## src/rtl/output_interface.sv

```systemverilog
// ============================================================================
// output_interface: serialises a 128-bit ciphertext block into 16 host bytes
// with valid/ack handshake, done pulse and sticky overrun flag.
// Revision: 1.0
// ============================================================================
`default_nettype none

module output_interface #(
    parameter bit MSB_FIRST  = 1'b1,
    parameter bit HOLD_LEVEL = 1'b1
) (
    input  logic         clk,
    input  logic         rst_,
    input  logic [127:0] cipher_in,
    input  logic         transformer_done,
    output logic [7:0]   dout,
    output logic         dout_valid,
    input  logic         dout_ack,
    output logic         ready,
    output logic         out_done,
    output logic         overrun,
    input  logic         clr_ovr
);

    typedef enum logic [1:0] {
        S_ID = 2'd0,
        S_TX = 2'd1,
        S_DN = 2'd2
    } state_t;

    state_t         state;
    state_t         state_nxt;
    logic [127:0]   shreg;
    logic [3:0]     cnt;
    logic           done_prev;
    logic           capture;
    logic           accept;

    // Level mode only reacts to the low-to-high transition of the engine flag.
    assign capture = HOLD_LEVEL ? (transformer_done & ~done_prev) : transformer_done;
    assign accept  = (state == S_TX) & dout_ack;

    always_ff @(posedge clk) begin
        if (rst_) begin
            state <= S_ID;
        end else begin
            state <= state_nxt;
        end
    end

    always_comb begin
        state_nxt = state;
        case (state)
            S_ID: if (capture) state_nxt = S_TX;
            S_TX: if (accept && (cnt == 4'hF)) state_nxt = S_DN;
            S_DN: state_nxt = S_ID;
            default: state_nxt = S_ID;
        endcase
    end

    always_ff @(posedge clk) begin
        if (rst_) begin
            shreg     <= 128'h0;
            cnt       <= 4'h0;
            done_prev <= 1'b0;
            overrun   <= 1'b0;
        end else begin
            done_prev <= transformer_done;
            if ((state == S_ID) && capture) begin
                shreg <= cipher_in;
                cnt   <= 4'h0;
            end else if (accept) begin
                if (MSB_FIRST) begin
                    shreg <= {shreg[119:0], 8'h00};
                end else begin
                    shreg <= {8'h00, shreg[127:8]};
                end
                cnt <= cnt + 4'h1;
            end
            // A new overrun event wins over a simultaneous clear.
            if (capture && (state != S_ID)) begin
                overrun <= 1'b1;
            end else if (clr_ovr) begin
                overrun <= 1'b0;
            end
        end
    end

    assign dout       = (state == S_TX) ? (MSB_FIRST ? shreg[127:120] : shreg[7:0]) : 8'h00;
    assign dout_valid = (state == S_TX);
    assign ready      = (state == S_ID);
    assign out_done   = (state == S_DN);

endmodule

`default_nettype wire

```

## config.mk

```make
export PLATFORM = ihp-sg13g2
export DESIGN_NAME = output_interface
export DESIGN_NICKNAME = d
export VERILOG_FILES = /design/src/rtl/output_interface.sv
export SDC_FILE = /design/constraint.sdc
export NUM_CORES = 1
export LEC_CHECK = 0
export BUFFER_PORTS_ARGS = -buffer_cell sg13g2_buf_2
export CORE_MARGIN = 22
export CORE_UTILIZATION = 55
export CTS_BUF_LIST = sg13g2_buf_2 sg13g2_buf_4 sg13g2_buf_8
export DETAILED_ROUTE_END_ITERATION = 12
export GPL_TIMING_DRIVEN = 0
export PLACE_DENSITY = 0.85
export SLEW_MARGIN = 20
export SYNTH_ARGS = -nofsm -noshare
export SYNTH_HDL_FRONTEND = slang
export SYNTH_SLANG_ARGS = --single-unit
```

## constraint.sdc

```tcl
create_clock -name clk -period 1.7 [get_ports clk]
set_input_delay 0.255 -clock clk [delete_from_list [all_inputs] [get_ports clk]]
set_output_delay 0.255 -clock clk [all_outputs]
set_load 0.01 [all_outputs]
```

### Word-level counts from Yosys, hierarchy flattened

Cells that the tools add are included.

| word-level totals | value |
|---|---|
| bits in registers | 136 |
| bits in latches | 0 |
| RAM bits | 0 |
| ROM bits | 0 |
| input port bits | 133 |
| output and inout port bits | 12 |
| memories | 0 |

| operators by class | value |
|---|---|
| $add $sub $neg | 1 |
| multipliers | 0 |
| div/mod/pow operators | 0 |
| order comparisons | 0 |
| equality and inequality tests | 5 |
| shift operators | 0 |
| muxes and demuxes | 8 |
| bitwise gates (word level) | 3 |
| reduce and logical (&&, ||, !) cells | 9 |

Operators with widths:

| operator | number |
|---|---|
| $mux W128 | 2 |
| $mux W8 | 1 |
| $reduce_bool A2 Y1 | 3 |
| $add A4 B1 Y4 const B | 1 |
| $eq A4 B4 Y1 const B | 1 |
| $mux W2 | 2 |
| $ne A2 B1 Y1 const B | 2 |
| $pmux W2 S2 | 1 |
| $logic_and A1 B1 Y1 | 3 |
| $and A1 B1 Y1 | 2 |
| $eq A2 B1 Y1 const B | 1 |
| $eq A2 B2 Y1 const B | 1 |
| $logic_not A2 Y1 | 1 |
| $mux W1 | 2 |
| $reduce_and A2 Y1 | 1 |
| $reduce_or A2 Y1 | 1 |
| $not A1 Y1 | 1 |

### Depth between registers and ports, before layout

Gate-level depths: netlist (run 1).

| logic depth | value |
|---|---|
| depth in word-level cells | 5 |
| mapped depth | 7 |
| mapped depth without buffers | 4 |

### Least setup slack after synthesis (run 1)

OpenSTA, ideal clock, no wires.

| timing | value |
|---|---|
| path type | input-to-reg |
| start point | in transformer_done |
| end point | reg shreg[100] |
| setup time | 0.126 ns |
| data arrival time | 0.802 ns |
| data required time | 1.574 ns |
| slack | 0.772 ns |
| stages | 6 |
| path buffers | 3 |
| path through | nor2b_1 > buf_2 > buf_8 > buf_4 > a221oi_1 > nand3b_1 |

| between the ends | value |
|---|---|
| cells in the longest elaborated chain, start to end | 3 |
| elaborated cells between the ends (all ways) | 4 |
| classes of those cells | mux: 1; bitwise: 1; reduce/logical: 2 |

Ends and longest elaborated chain:

| what | line | text |
|---|---|---|
| start, declared | 15 | `input logic transformer_done,` |
| $and A1 B1 Y1 (*) | 40 | `assign capture = HOLD_LEVEL ? (transformer_done & ~done_prev) : transformer_done;` |
| $logic_and A1 B1 Y1 (*) | 69 | `if ((state == S_ID) && capture) begin` |
| $mux W128 or $reduce_bool A2 Y1 (tied branches) | - |  |
| end signal, assigned | 70 | `shreg <= cipher_in;` |
| end signal, assigned | 74 | `shreg <= {shreg[119:0], 8'h00};` |
| end signal, assigned | 76 | `shreg <= {8'h00, shreg[127:8]};` |
| end, declared | 33 | `logic [127:0] shreg;` |

Mark *: on every way between the ends. The rest lies on a longest branch, timed or not.
A chain may end at the register's enable or synchronous reset.

### Worst setup path in the final report (run 1)

| timing | value |
|---|---|
| start point | reg state[0] |
| end point | out dout[1] |

| between the ends | value |
|---|---|
| cells in the longest elaborated chain, start to end | 2 |

Ends and longest elaborated chain:

| what | line | text |
|---|---|---|
| start, declared | 31 | `state_t state;` |
| start signal, assigned | 47 | `state <= state_nxt;` |
| $eq A2 B1 Y1 | 89 | `assign dout = (state == S_TX) ? (MSB_FIRST ? shreg[127:120] : shreg[7:0]) : 8'h00;` |
| $mux W8 | 89 |  |
| end, declared | 16 | `output logic [7:0] dout,` |

Every way passes these cells.

==> results of run 1 <==
## cell usage in the layout, fill, tap and decap left out
cell	netlist	layout
sg13g2_nor2_1	3	3
sg13g2_buf_8	37	88
sg13g2_nand3b_1	117	117
sg13g2_nand2b_1	125	125
sg13g2_nor2b_2	0	1
sg13g2_nand3_1	1	1
sg13g2_buf_2	33	177
sg13g2_xnor2_1	1	1
sg13g2_nor3_1	1	1
sg13g2_a21oi_1	4	4
sg13g2_buf_4	32	33
sg13g2_dfrbpq_1	136	136
sg13g2_and2_1	12	12
sg13g2_nand2_1	8	8
sg13g2_o21ai_1	14	14
sg13g2_or3_1	3	3
sg13g2_or2_1	113	113
sg13g2_buf_1	27	146
sg13g2_inv_4	2	2
sg13g2_tiehi	1	136
sg13g2_nand4_1	128	128
sg13g2_inv_1	6	14
sg13g2_a221oi_1	120	120
sg13g2_nor2b_1	4	3
sg13g2_a22oi_1	5	5
## worst reg2reg max path, stage by stage (launching register included)
cell and delay (ns):
sg13g2_dfrbpq_1 0.17, sg13g2_nor2b_1 0.06, sg13g2_buf_2 0.11, sg13g2_buf_8 0.09
sg13g2_buf_1 0.32, sg13g2_buf_4 0.21, sg13g2_buf_1 0.19, sg13g2_nand4_1 0.20
sg13g2_nand3b_1 0.08
## cells by family after synthesis
logic type	count (synthesis)	synth area share, %
simple gates	515	33.6
compound gates	143	12.4
buf+inv	137	11.9
flops	136	42.0
xor+xnor	1	0.0916
other cells	1	0.0458
## power by group through the flow
stage	clock [uW]	sequential (uW)	combinational [uW]
3_5_place_dp	0	4680	1050
5_1_grt	3380	4650	1170
6_report	3210	4640	1080
3_3_place_gp	0	4670	940
4_1_cts	3210	4640	1060
2_1_floorplan	0	4660	675
## registers in the layout (all words and copies together) (netlist names)
signal	flops
overrun	1
state	2
cnt	4
shreg	128
done_prev	1
## worst min path at each step
stage / startpoint / endpoint / slack, ns / depth (start not counted)
global route: transformer_done / done_prev / 0.1 / 2
CTS: transformer_done / done_prev / 0.10 / 2
global placement: shreg[91] / shreg[91] / 0.29 / 2
finish: transformer_done / done_prev / 0.13 / 2
detailed placement: shreg[1] / shreg[1] / 0.30 / 2
floorplan: shreg[0] / shreg[0] / 0.28 / 2
## metrics by stage
stage	power (uW)	TNS (ns)	utilization [%]	hold WS (ns)	std cells
after CTS	8920	0	71.8	0.104	1388
after detailed placement	5720	-3.73	67.4	0.297	1331
after global placement	5610	0	64.3	0.290	1210
final	8930	0	71.9	0.126	1391
after global routing	9200	0	71.9	0.0956	1391
after floorplan	5340	0	-	0.277	1068
## area by class of cell
cell class | count | area share (%)
plain buffers | 129 | 9.04
clock buffers | 49 | 5.70
clock inverters | 8 | 0.215
inverters | 8 | 0.269
multi-input cells | 659 | 36.0
flip-flops and latches | 136 | 32.9
tie cells | 136 | 4.87
repair buffers | 266 | 11.0
## metal layers
metal	vias up	global-route usage, %
Metal1	4391	-
Metal2	3922	29.0
Metal3	322	17.0
Metal4	0	0.363
Metal5	-	0
==> flow_summary_export.csv, run 1 <==
group,metric,value,unit
run_status,outcome,"finished, violations left",
run_status,failed_checks,"fanout limit",
cts,cts_max_path_buffers,3,
power,leakagePower,0.638,uW
critical_path,cp_cell_sequence,"nor2b_2 -> buf_4 -> buf_8 -> buf_8 -> buf_8 -> buf_8 -> buf_4 -> and2_1 -> buf_2",
power,seq_power_share,52.0,%
critical_path,path_depth,9,
cells_and_area,nFillCells,1329,
cells_and_area,finish.net_count,1518,
synthesis,syn_area,15900,um2
routing,vias,8635,
routing,metal4_length,1870,um
synthesis,synth_sequential_area_ratio,42.0,%
cts,cts_made_buffers,49,
routing,antenna_left,0,
cts,clock_latency,0.31,ns
cts,number_of_hold_repair_buffers_added_at_the_cts_stage,0,
die,floorplan.rows,44,
critical_path,reg_to_reg_start,"done_prev",
power,p_int,7230,uW
critical_path,reg2reg_to,"shreg[10]",
global_route,wire_length_of_the_first_global_routing_pass,58700,um
cts,post_cts_resize_count,8,
critical_path,end_kind,"output pin",
critical_path,arrival,1.33,ns
worst_hold_path,worst_hold_path_type,"input pin to register",
job,drv_cap,0,
critical_path,startpoint,"state[0]",
global_route,grt_antenna_before_repair,0,
synthesis,synth_most_common_cell,"sg13g2_dfrbpq_1",
cells_and_area,register_area,6660,um2
routing,routedLengthmetal2,20300,um
cells_and_area,multi_input_area,7300,um2
sta,timing.clock.skew,0.00946,ns
global_route,grt_start_max_net_pins,17,
synthesis,netlist.area_leader.share,42.0,%
die,fp.dieW,214,um
critical_path,timing.critical_path.from_type,"register",
critical_path,cpLargestDelayFamily,"buffers and inverters",
sta,final_min_period_over_clock_period,93.3,%
sta,timing.final.hold_violations,0,
cts,clock-root-buffer,"sg13g2_buf_8",
cells_and_area,synthToLayoutAreaGrowth,27.9,%
cts,cts.repair_timing.setup_buffer_count,0,
sta,layout_min_cycle_time,1.59,ns
routing,number_of_drc_markers_after_the_initial_detailed_route_iteration,651,
die,floorplan.die_area,45700,um2
routing,routed_wirelength,38800,um
synthesis,synth.area.top_cells,"sg13g2_dfrbpq_1 (42%), sg13g2_a221oi_1 (11%), sg13g2_nand3b_1 (9.4%), sg13g2_nand4_1 (8.8%), sg13g2_nand2b_1 (7.2%)",
critical_path,rrSetupSlack,0.14,ns
cells_and_area,count_of_antenna_diodes_in_the_layout,0,
critical_path,worstPathBufferInverterCount,7,
power,switching_share,19.0,%
place,port-buffer-count,142,
die,floorplan.io_pins,145,
synthesis,synth_seq_cells,136,
global_route,grt_overflow_total,0,
cts,cts_tree,"done",
synthesis,post-synth-top-area-cell,"sg13g2_dfrbpq_1",
power,max-vdd-ir-drop,0.00859,V
place,placement.cell_area,19000,um2
die,start_util,56.2,%
routing,detail_route.first_pass.iterations,5,
sta,tightestPinTransition,0.395,ns
critical_path,cpMostUsedCell,"sg13g2_buf_8",
place,routabilityCongestion,0.545,
place,post-place-ws,-0.163,ns
power,p_comb_share,12.1,%
synthesis,yosys_most_used_dff,"sg13g2_dfrbpq_1",
critical_path,crit_required,1.44,ns
die,nWellTaps,0,
critical_path,ff2ff_path_depth,8,
cts,clk_pin_slew_worst_paths,0.02,ns
sta,number_of_max_slew_violations_in_the_final_report,0,
routing,route.detailed.vias_per_inst,6.21,
sta,rsz0062_at_grt,"false",
sta,max_freq,0.630,GHz
synthesis,average_size_of_a_mapped_cell,17.0,um2
die,die-height,214,um
cells_and_area,final_cell_area,20300,um2
synthesis,synth.yosys.warnings,1,
sta,endpoints_failing_setup,0,
critical_path,critical_path_class,"register to output pin",
critical_path,critical_path_peak_fanout,8,
critical_path,critPathMaxStageDelay,0.20,ns
global_route,grt_pass1_vias,8580,
routing,detail_route.wl_per_cell,27.9,um
synthesis,cells_after_synthesis,933,
cells_and_area,final_layout_size_suffix_gt1_share,21.6,%
global_route,grt_use_total,11.2,%
routing,wl_metal3,16600,um
critical_path,cpMaxStageDelayCell,"sg13g2_dfrbpq_1",
power,p_switching,1700,uW
sta,drv_fanout,1,
routing,drc,0,
synthesis,post_synth_most_frequent_cells,"sg13g2_dfrbpq_1 (136), sg13g2_nand4_1 (128), sg13g2_nand2b_1 (125)",
sta,slew_headroom,84.2,%
power,power_share_of_the_clock_group,35.9,%
sta,postLayoutSetupSlackWorst,0.114,ns
cts,cts_num_sinks,136,
die,placeableCoreArea,28200,um2
synthesis,synthDistinctLibCells,24,
place,post-dp-hpwl,30200,um
critical_path,critical_path.endpoint,"dout[1]",
power,power_per_cell_area,441,nW/um2
cts,cts_max_level,5,
routing,top_signal_layer_used,"Metal4",
(Power assumes the default switching activity.)
==> run 2, diff against run 1 <==
--- a/config.mk
+++ b/config.mk
@@ -6,12 +6,14 @@
 export NUM_CORES = 1
 export LEC_CHECK = 0
 export BUFFER_PORTS_ARGS = -buffer_cell sg13g2_buf_2
+export CORE_ASPECT_RATIO = 0.8
 export CORE_MARGIN = 22
 export CORE_UTILIZATION = 55
 export CTS_BUF_LIST = sg13g2_buf_2 sg13g2_buf_4 sg13g2_buf_8
 export DETAILED_ROUTE_END_ITERATION = 12
-export GPL_TIMING_DRIVEN = 0
+export GPL_TIMING_DRIVEN = 1
 export PLACE_DENSITY = 0.85
+export SETUP_SLACK_MARGIN = 0.15
 export SLEW_MARGIN = 20
 export SYNTH_ARGS = -nofsm -noshare
 export SYNTH_HDL_FRONTEND = slang
==> flow_summary_export.csv, run 2 (synthesis results as in run 1) <==
group,metric,value,unit
cells_and_area,most_frequent_standard_cell_in_the_layout_excluding_fill_and_tap_cells,"sg13g2_buf_1",
sta,endpoints_failing_setup,0,
cts,post_cts_resize_count,0,
critical_path,critical_path_peak_fanout,8,
place,placement.cell_area,17900,um2
cells_and_area,count_of_antenna_diodes_in_the_layout,0,
cts,cts_tree,"done",
power,p_int,7070,uW
run_status,failed_checks,"fanout limit",
routing,metal4_length,1310,um
die,die-height,196,um
sta,timing.clock.skew,0.00671,ns
die,nWellTaps,0,
sta,layout_min_cycle_time,1.44,ns
cts,number_of_hold_repair_buffers_added_at_the_cts_stage,0,
run_status,outcome,"finished, violations left",
cts,cts_num_sinks,136,
sta,final_min_period_over_clock_period,85.0,%
power,leakagePower,0.667,uW
global_route,grt_overflow_total,0,
die,floorplan.io_pins,145,
die,start_util,56.7,%
power,p_comb_share,10.0,%
global_route,grt_start_max_net_pins,17,
routing,antenna_left,0,
routing,routed_wirelength,36000,um
routing,detail_route.first_pass.iterations,5,
routing,number_of_drc_markers_after_the_initial_detailed_route_iteration,637,
cells_and_area,final_layout_size_suffix_gt1_share,16.1,%
sta,max_freq,0.692,GHz
sta,number_of_max_slew_violations_in_the_final_report,0,
cells_and_area,final_cell_mix,"sg13g2_buf_1 (192), sg13g2_buf_2 (161), sg13g2_dfrbpq_1 (136), sg13g2_tiehi (136), sg13g2_nand4_1 (128)",
die,floorplan.rows,39,
critical_path,timing.critical_path.from_type,"register",
power,switching_share,18.8,%
sta,drv_fanout,1,
routing,route.detailed.vias_per_inst,6.24,
sta,rsz0062_at_grt,"true",
routing,routedLengthmetal2,18100,um
power,post-layout-total-power,8710,uW
power,p_switching,1640,uW
sta,slew_headroom,78.6,%
sta,timing.final.hold_violations,0,
place,routabilityCongestion,0.551,
critical_path,critical_path_class,"register to output pin",
die,floorplan.die_area,45800,um2
power,power_share_of_the_clock_group,36.7,%
routing,top_signal_layer_used,"Metal5",
cts,cts_max_level,5,
job,drv_cap,0,
cts,cts_made_buffers,49,
place,post-dp-hpwl,28400,um
die,fp.dieW,234,um
place,port-buffer-count,144,
routing,wl_metal3,16600,um
routing,detail_route.wl_per_cell,26.6,um
cts,clock_latency,0.30,ns
die,placeableCoreArea,28000,um2
power,max-vdd-ir-drop,0.00528,V
cts,cts_max_path_buffers,3,
cells_and_area,synthToLayoutAreaGrowth,20.7,%
sta,fin_tns_setup,0,ns
worst_hold_path,worst_hold_path_type,"input pin to register",
sta,tightestPinTransition,0.537,ns
cells_and_area,regMostFlops,"shreg",
cells_and_area,largest_register_ffs,128,
routing,vias,8450,
global_route,grt_pass1_vias,8686,
global_route,grt_use_total,10.4,%
critical_path,end_kind,"output pin",
routing,drc,0,
cts,clock-root-buffer,"sg13g2_buf_8",
global_route,wire_length_of_the_first_global_routing_pass,56600,um
global_route,grt_antenna_before_repair,0,
cts,clk_pin_slew_worst_paths,0.02,ns
cells_and_area,finish.net_count,1481,
cts,cts.repair_timing.setup_buffer_count,0,
critical_path,crit_required,1.44,ns
cells_and_area,final_cell_area,19100,um2
power,seq_power_share,53.3,%
power,power_per_cell_area,455,nW/um2
critical_path,arrival,1.19,ns
cells_and_area,reg_top3,"shreg x128, cnt x4, state x2",
==> run 2: changes by cell type in the layout (fill, tap and decap cells not counted), sizes merged <==
cell and delta:
buf -37
==> run 2: path summary, 6_finish.rpt <==
kind	startpoint	end	slack, ns	cells after the start
worst max-delay path	state[0]	dout_valid	0.26	5
worst min-delay path	cipher_in[3]	shreg[3]	0.12	3
worst max register to register	state[1]	shreg[28]	0.33	7
worst min register to register	shreg[0]	shreg[0]	0.30	2
==> run 2: layout make-up <==
class,instances,area (um2)
clock buffers,49,1160
clock inverters,8,43.5
fillers,1349,8810
inverters,8,54.4
multi-input cells,659,7300
flip-flops and latches,136,6660
tie cells,136,987
repair buffers,358,2940
==> run 2: worst max-delay path: stages, from the launching register on <==
cell             delay (ns)
sg13g2_dfrbpq_1        0.20
sg13g2_nor2b_2         0.16
sg13g2_buf_1           0.16
sg13g2_buf_2           0.16
sg13g2_buf_1           0.12
sg13g2_buf_2           0.10
==> run 2: power by group through the flow <==
stage                     clock network [uW]  registers (uW)  logic (uW)
after floorplan                            0            4660         675
after global placement                     0            4670         830
after detailed placement                   0            4680         849
after CTS                               3200            4640         857
after global routing                    3370            4650         965
final                                   3190            4640         874
==> run 2: metrics by stage <==
stage	cells	hold WS [ns]	util (%)	worst slack, ns
2_1_floorplan	1068	0.277	-	0.772
4_1_cts	1354	0.103	68.4	0.154
3_5_place_dp	1297	0.295	64.2	0.265
5_1_grt	1354	0.0932	68.5	0.134
6_report	1354	0.125	68.5	0.256
3_3_place_gp	1297	0.292	64.2	0.322
==> run 2: layer usage <==
metal,global-route usage (%),vias up
Metal2,25.0,3840
Metal5,0,-
Metal1,-,4305
Metal4,0.133,6
Metal3,17.2,299
==> run 3, diff against run 2 <==
==> constraint.sdc (replaced) <==
create_clock -name clk -period 1.47 [get_ports clk]
set_input_delay 0.2205 -clock clk [delete_from_list [all_inputs] [get_ports clk]]
set_output_delay 0.2205 -clock clk [all_outputs]
set_load 0.01 [all_outputs]
==> flow_summary_export.csv, run 3 (synthesis results as in run 1) <==
group,metric,value,unit
cts,cts_made_buffers,49,
cells_and_area,final_cell_area,19400,um2
critical_path,critical_path_peak_fanout,8,
sta,layout_min_cycle_time,1.25,ns
die,fp.dieW,234,um
routing,detail_route.first_pass.iterations,4,
place,placedCellCount,1308,
cells_and_area,reg_top3,"shreg x128, cnt x4, state x2",
run_status,failed_checks,"fanout limit",
cts,clock-root-buffer,"sg13g2_buf_8",
global_route,grt_antenna_before_repair,0,
cts,cts_num_sinks,136,
run_status,outcome,"finished, violations left",
place,routabilityCongestion,0.549,
power,leakagePower,0.648,uW
die,floorplan.die_area,45800,um2
die,floorplan.io_pins,145,
die,die-height,196,um
cells_and_area,count_of_antenna_diodes_in_the_layout,0,
critical_path,cpMaxStageDelayCell,"sg13g2_o21ai_1",
critical_path,critical_path_class,"register to register",
die,nWellTaps,0,
global_route,grt_pass1_vias,8770,
sta,endpoints_failing_setup,0,
critical_path,cp_cell_sequence,"or2_2 -> buf_1 -> o21ai_1 -> o21ai_1",
routing,detail_route.wl_per_cell,27.1,um
sta,rsz0062_at_grt,"false",
place,placement.cell_area,18100,um2
cts,clk_pin_slew_worst_paths,0.02,ns
critical_path,critical_path.endpoint,"shreg[6]",
die,floorplan.rows,39,
cells_and_area,finish.net_count,1497,
critical_path,ff2ff_path_depth,4,
critical_path,arrival,1.40,ns
place,post-dp-hpwl,29400,um
critical_path,cpMostUsedCell,"sg13g2_o21ai_1",
sta,number_of_max_slew_violations_in_the_final_report,0,
critical_path,startpoint,"state[1]",
cts,cts_max_path_buffers,3,
power,power_per_cell_area,522,nW/um2
job,drv_cap,0,
cells_and_area,final_cell_mix,"sg13g2_buf_1 (192), sg13g2_buf_2 (171), sg13g2_tiehi (136)",
sta,fin_tns_setup,0,ns
critical_path,rrSetupSlack,0.22,ns
cells_and_area,register_area,6670,um2
cells_and_area,final_layout_size_suffix_gt1_share,17.3,%
cells_and_area,synthToLayoutAreaGrowth,22.5,%
sta,worst_hold_slack,0.0875,ns
routing,number_of_drc_markers_after_the_initial_detailed_route_iteration,657,
global_route,wire_length_of_the_first_global_routing_pass,58400,um
place,post-place-ws,0.165,ns
cts,cts_tree,"done",
die,start_util,56.7,%
global_route,grt_start_max_net_pins,17,
cells_and_area,nFillCells,1399,
cells_and_area,regMostFlops,"shreg",
critical_path,reg_to_reg_start,"state[1]",
sta,drv_fanout,1,
worst_hold_path,worst_hold_path_type,"input pin to register",
power,max-vdd-ir-drop,0.0163,V
critical_path,critPathMaxStageDelay,0.44,ns
global_route,grt_overflow_total,0,
cells_and_area,largest_register_ffs,128,
die,placeableCoreArea,28000,um2
sta,slew_headroom,79.0,%
sta,postLayoutSetupSlackWorst,0.223,ns
routing,drc,0,
critical_path,end_kind,"register",
sta,max_freq,0.802,GHz
sta,tightestPinTransition,0.527,ns
critical_path,reg2reg_to,"shreg[6]",
cells_and_area,final_std_cells_w_o_fill,1370,
cts,cts_max_level,5,
routing,antenna_left,0,
global_route,grt_use_total,10.7,%
place,port-buffer-count,144,
worst_hold_path,holdPathStages,3,
routing,routed_wirelength,37100,um
cts,clock_latency,0.31,ns
sta,final_min_period_over_clock_period,84.8,%
routing,vias,8496,
routing,route.detailed.vias_per_inst,6.20,
critical_path,timing.critical_path.from_type,"register",
critical_path,crit_required,1.63,ns
cells_and_area,multi_input_area,7300,um2
sta,timing.clock.skew,0.0105,ns
sta,timing.final.hold_violations,0,
cells_and_area,most_frequent_standard_cell_in_the_layout_excluding_fill_and_tap_cells,"sg13g2_buf_1",
[run 3: worst min-delay path by stage]
stage                  from        to
2_1_floorplan      shreg[0]  shreg[0]
4_1_cts        cipher_in[1]  shreg[1]
3_3_place_gp       shreg[2]  shreg[2]
6_report       cipher_in[1]  shreg[1]
5_1_grt        cipher_in[4]  shreg[4]
3_5_place_dp       shreg[4]  shreg[4]
[run 3: what timing repair did]
action,4_1_cts,5_1_grt
endpoints found under the hold margin,0,0
hold buffers,0,0
setup buffers,3,2
gates resized for setup,10,4
pin swaps,1,1
setup endpoints to repair,10,17
[run 3: layout make-up]
| type | instances | area share [%] |
|---|---|---|
| timing repair buffer | 374 | 16.5 |
| clock inverter | 8 | 0.224 |
| sequential | 136 | 34.3 |
| inverter | 8 | 0.318 |
| multi-input combinational | 659 | 37.6 |
| clock buffer | 49 | 5.95 |
| tie | 136 | 5.08 |
[run 3: through the flow]
stage               power, uW  utilization (%)
floorplan                6170                -
global placement         6390             64.7
detailed placement       6430             64.7
CTS                     10100             69.3
global route            10500             69.5
finish                  10100             69.5
[run 3: power by group]
group	total [uW]	switching (uW)	internal, uW
clock	3690	1240	2450
combinational	1070	620	446
sequential	5370	50.0	5320
[run 3: critical path: cells and delay by family (launching register included)]
family	cells	cell delay [ns]
and+or+nand+nor	1	0.18
AOI/OAI and AO/OA	2	0.61
buffers and inverters	1	0.13
DFF	1	0.19
[run 3: metal layers]
layer / wire length (um) / GRT usage [%]
Metal5: 3 / 0
Metal2: 18800 / 26.0
Metal3: 17100 / 17.7
Metal4: 1310 / 0
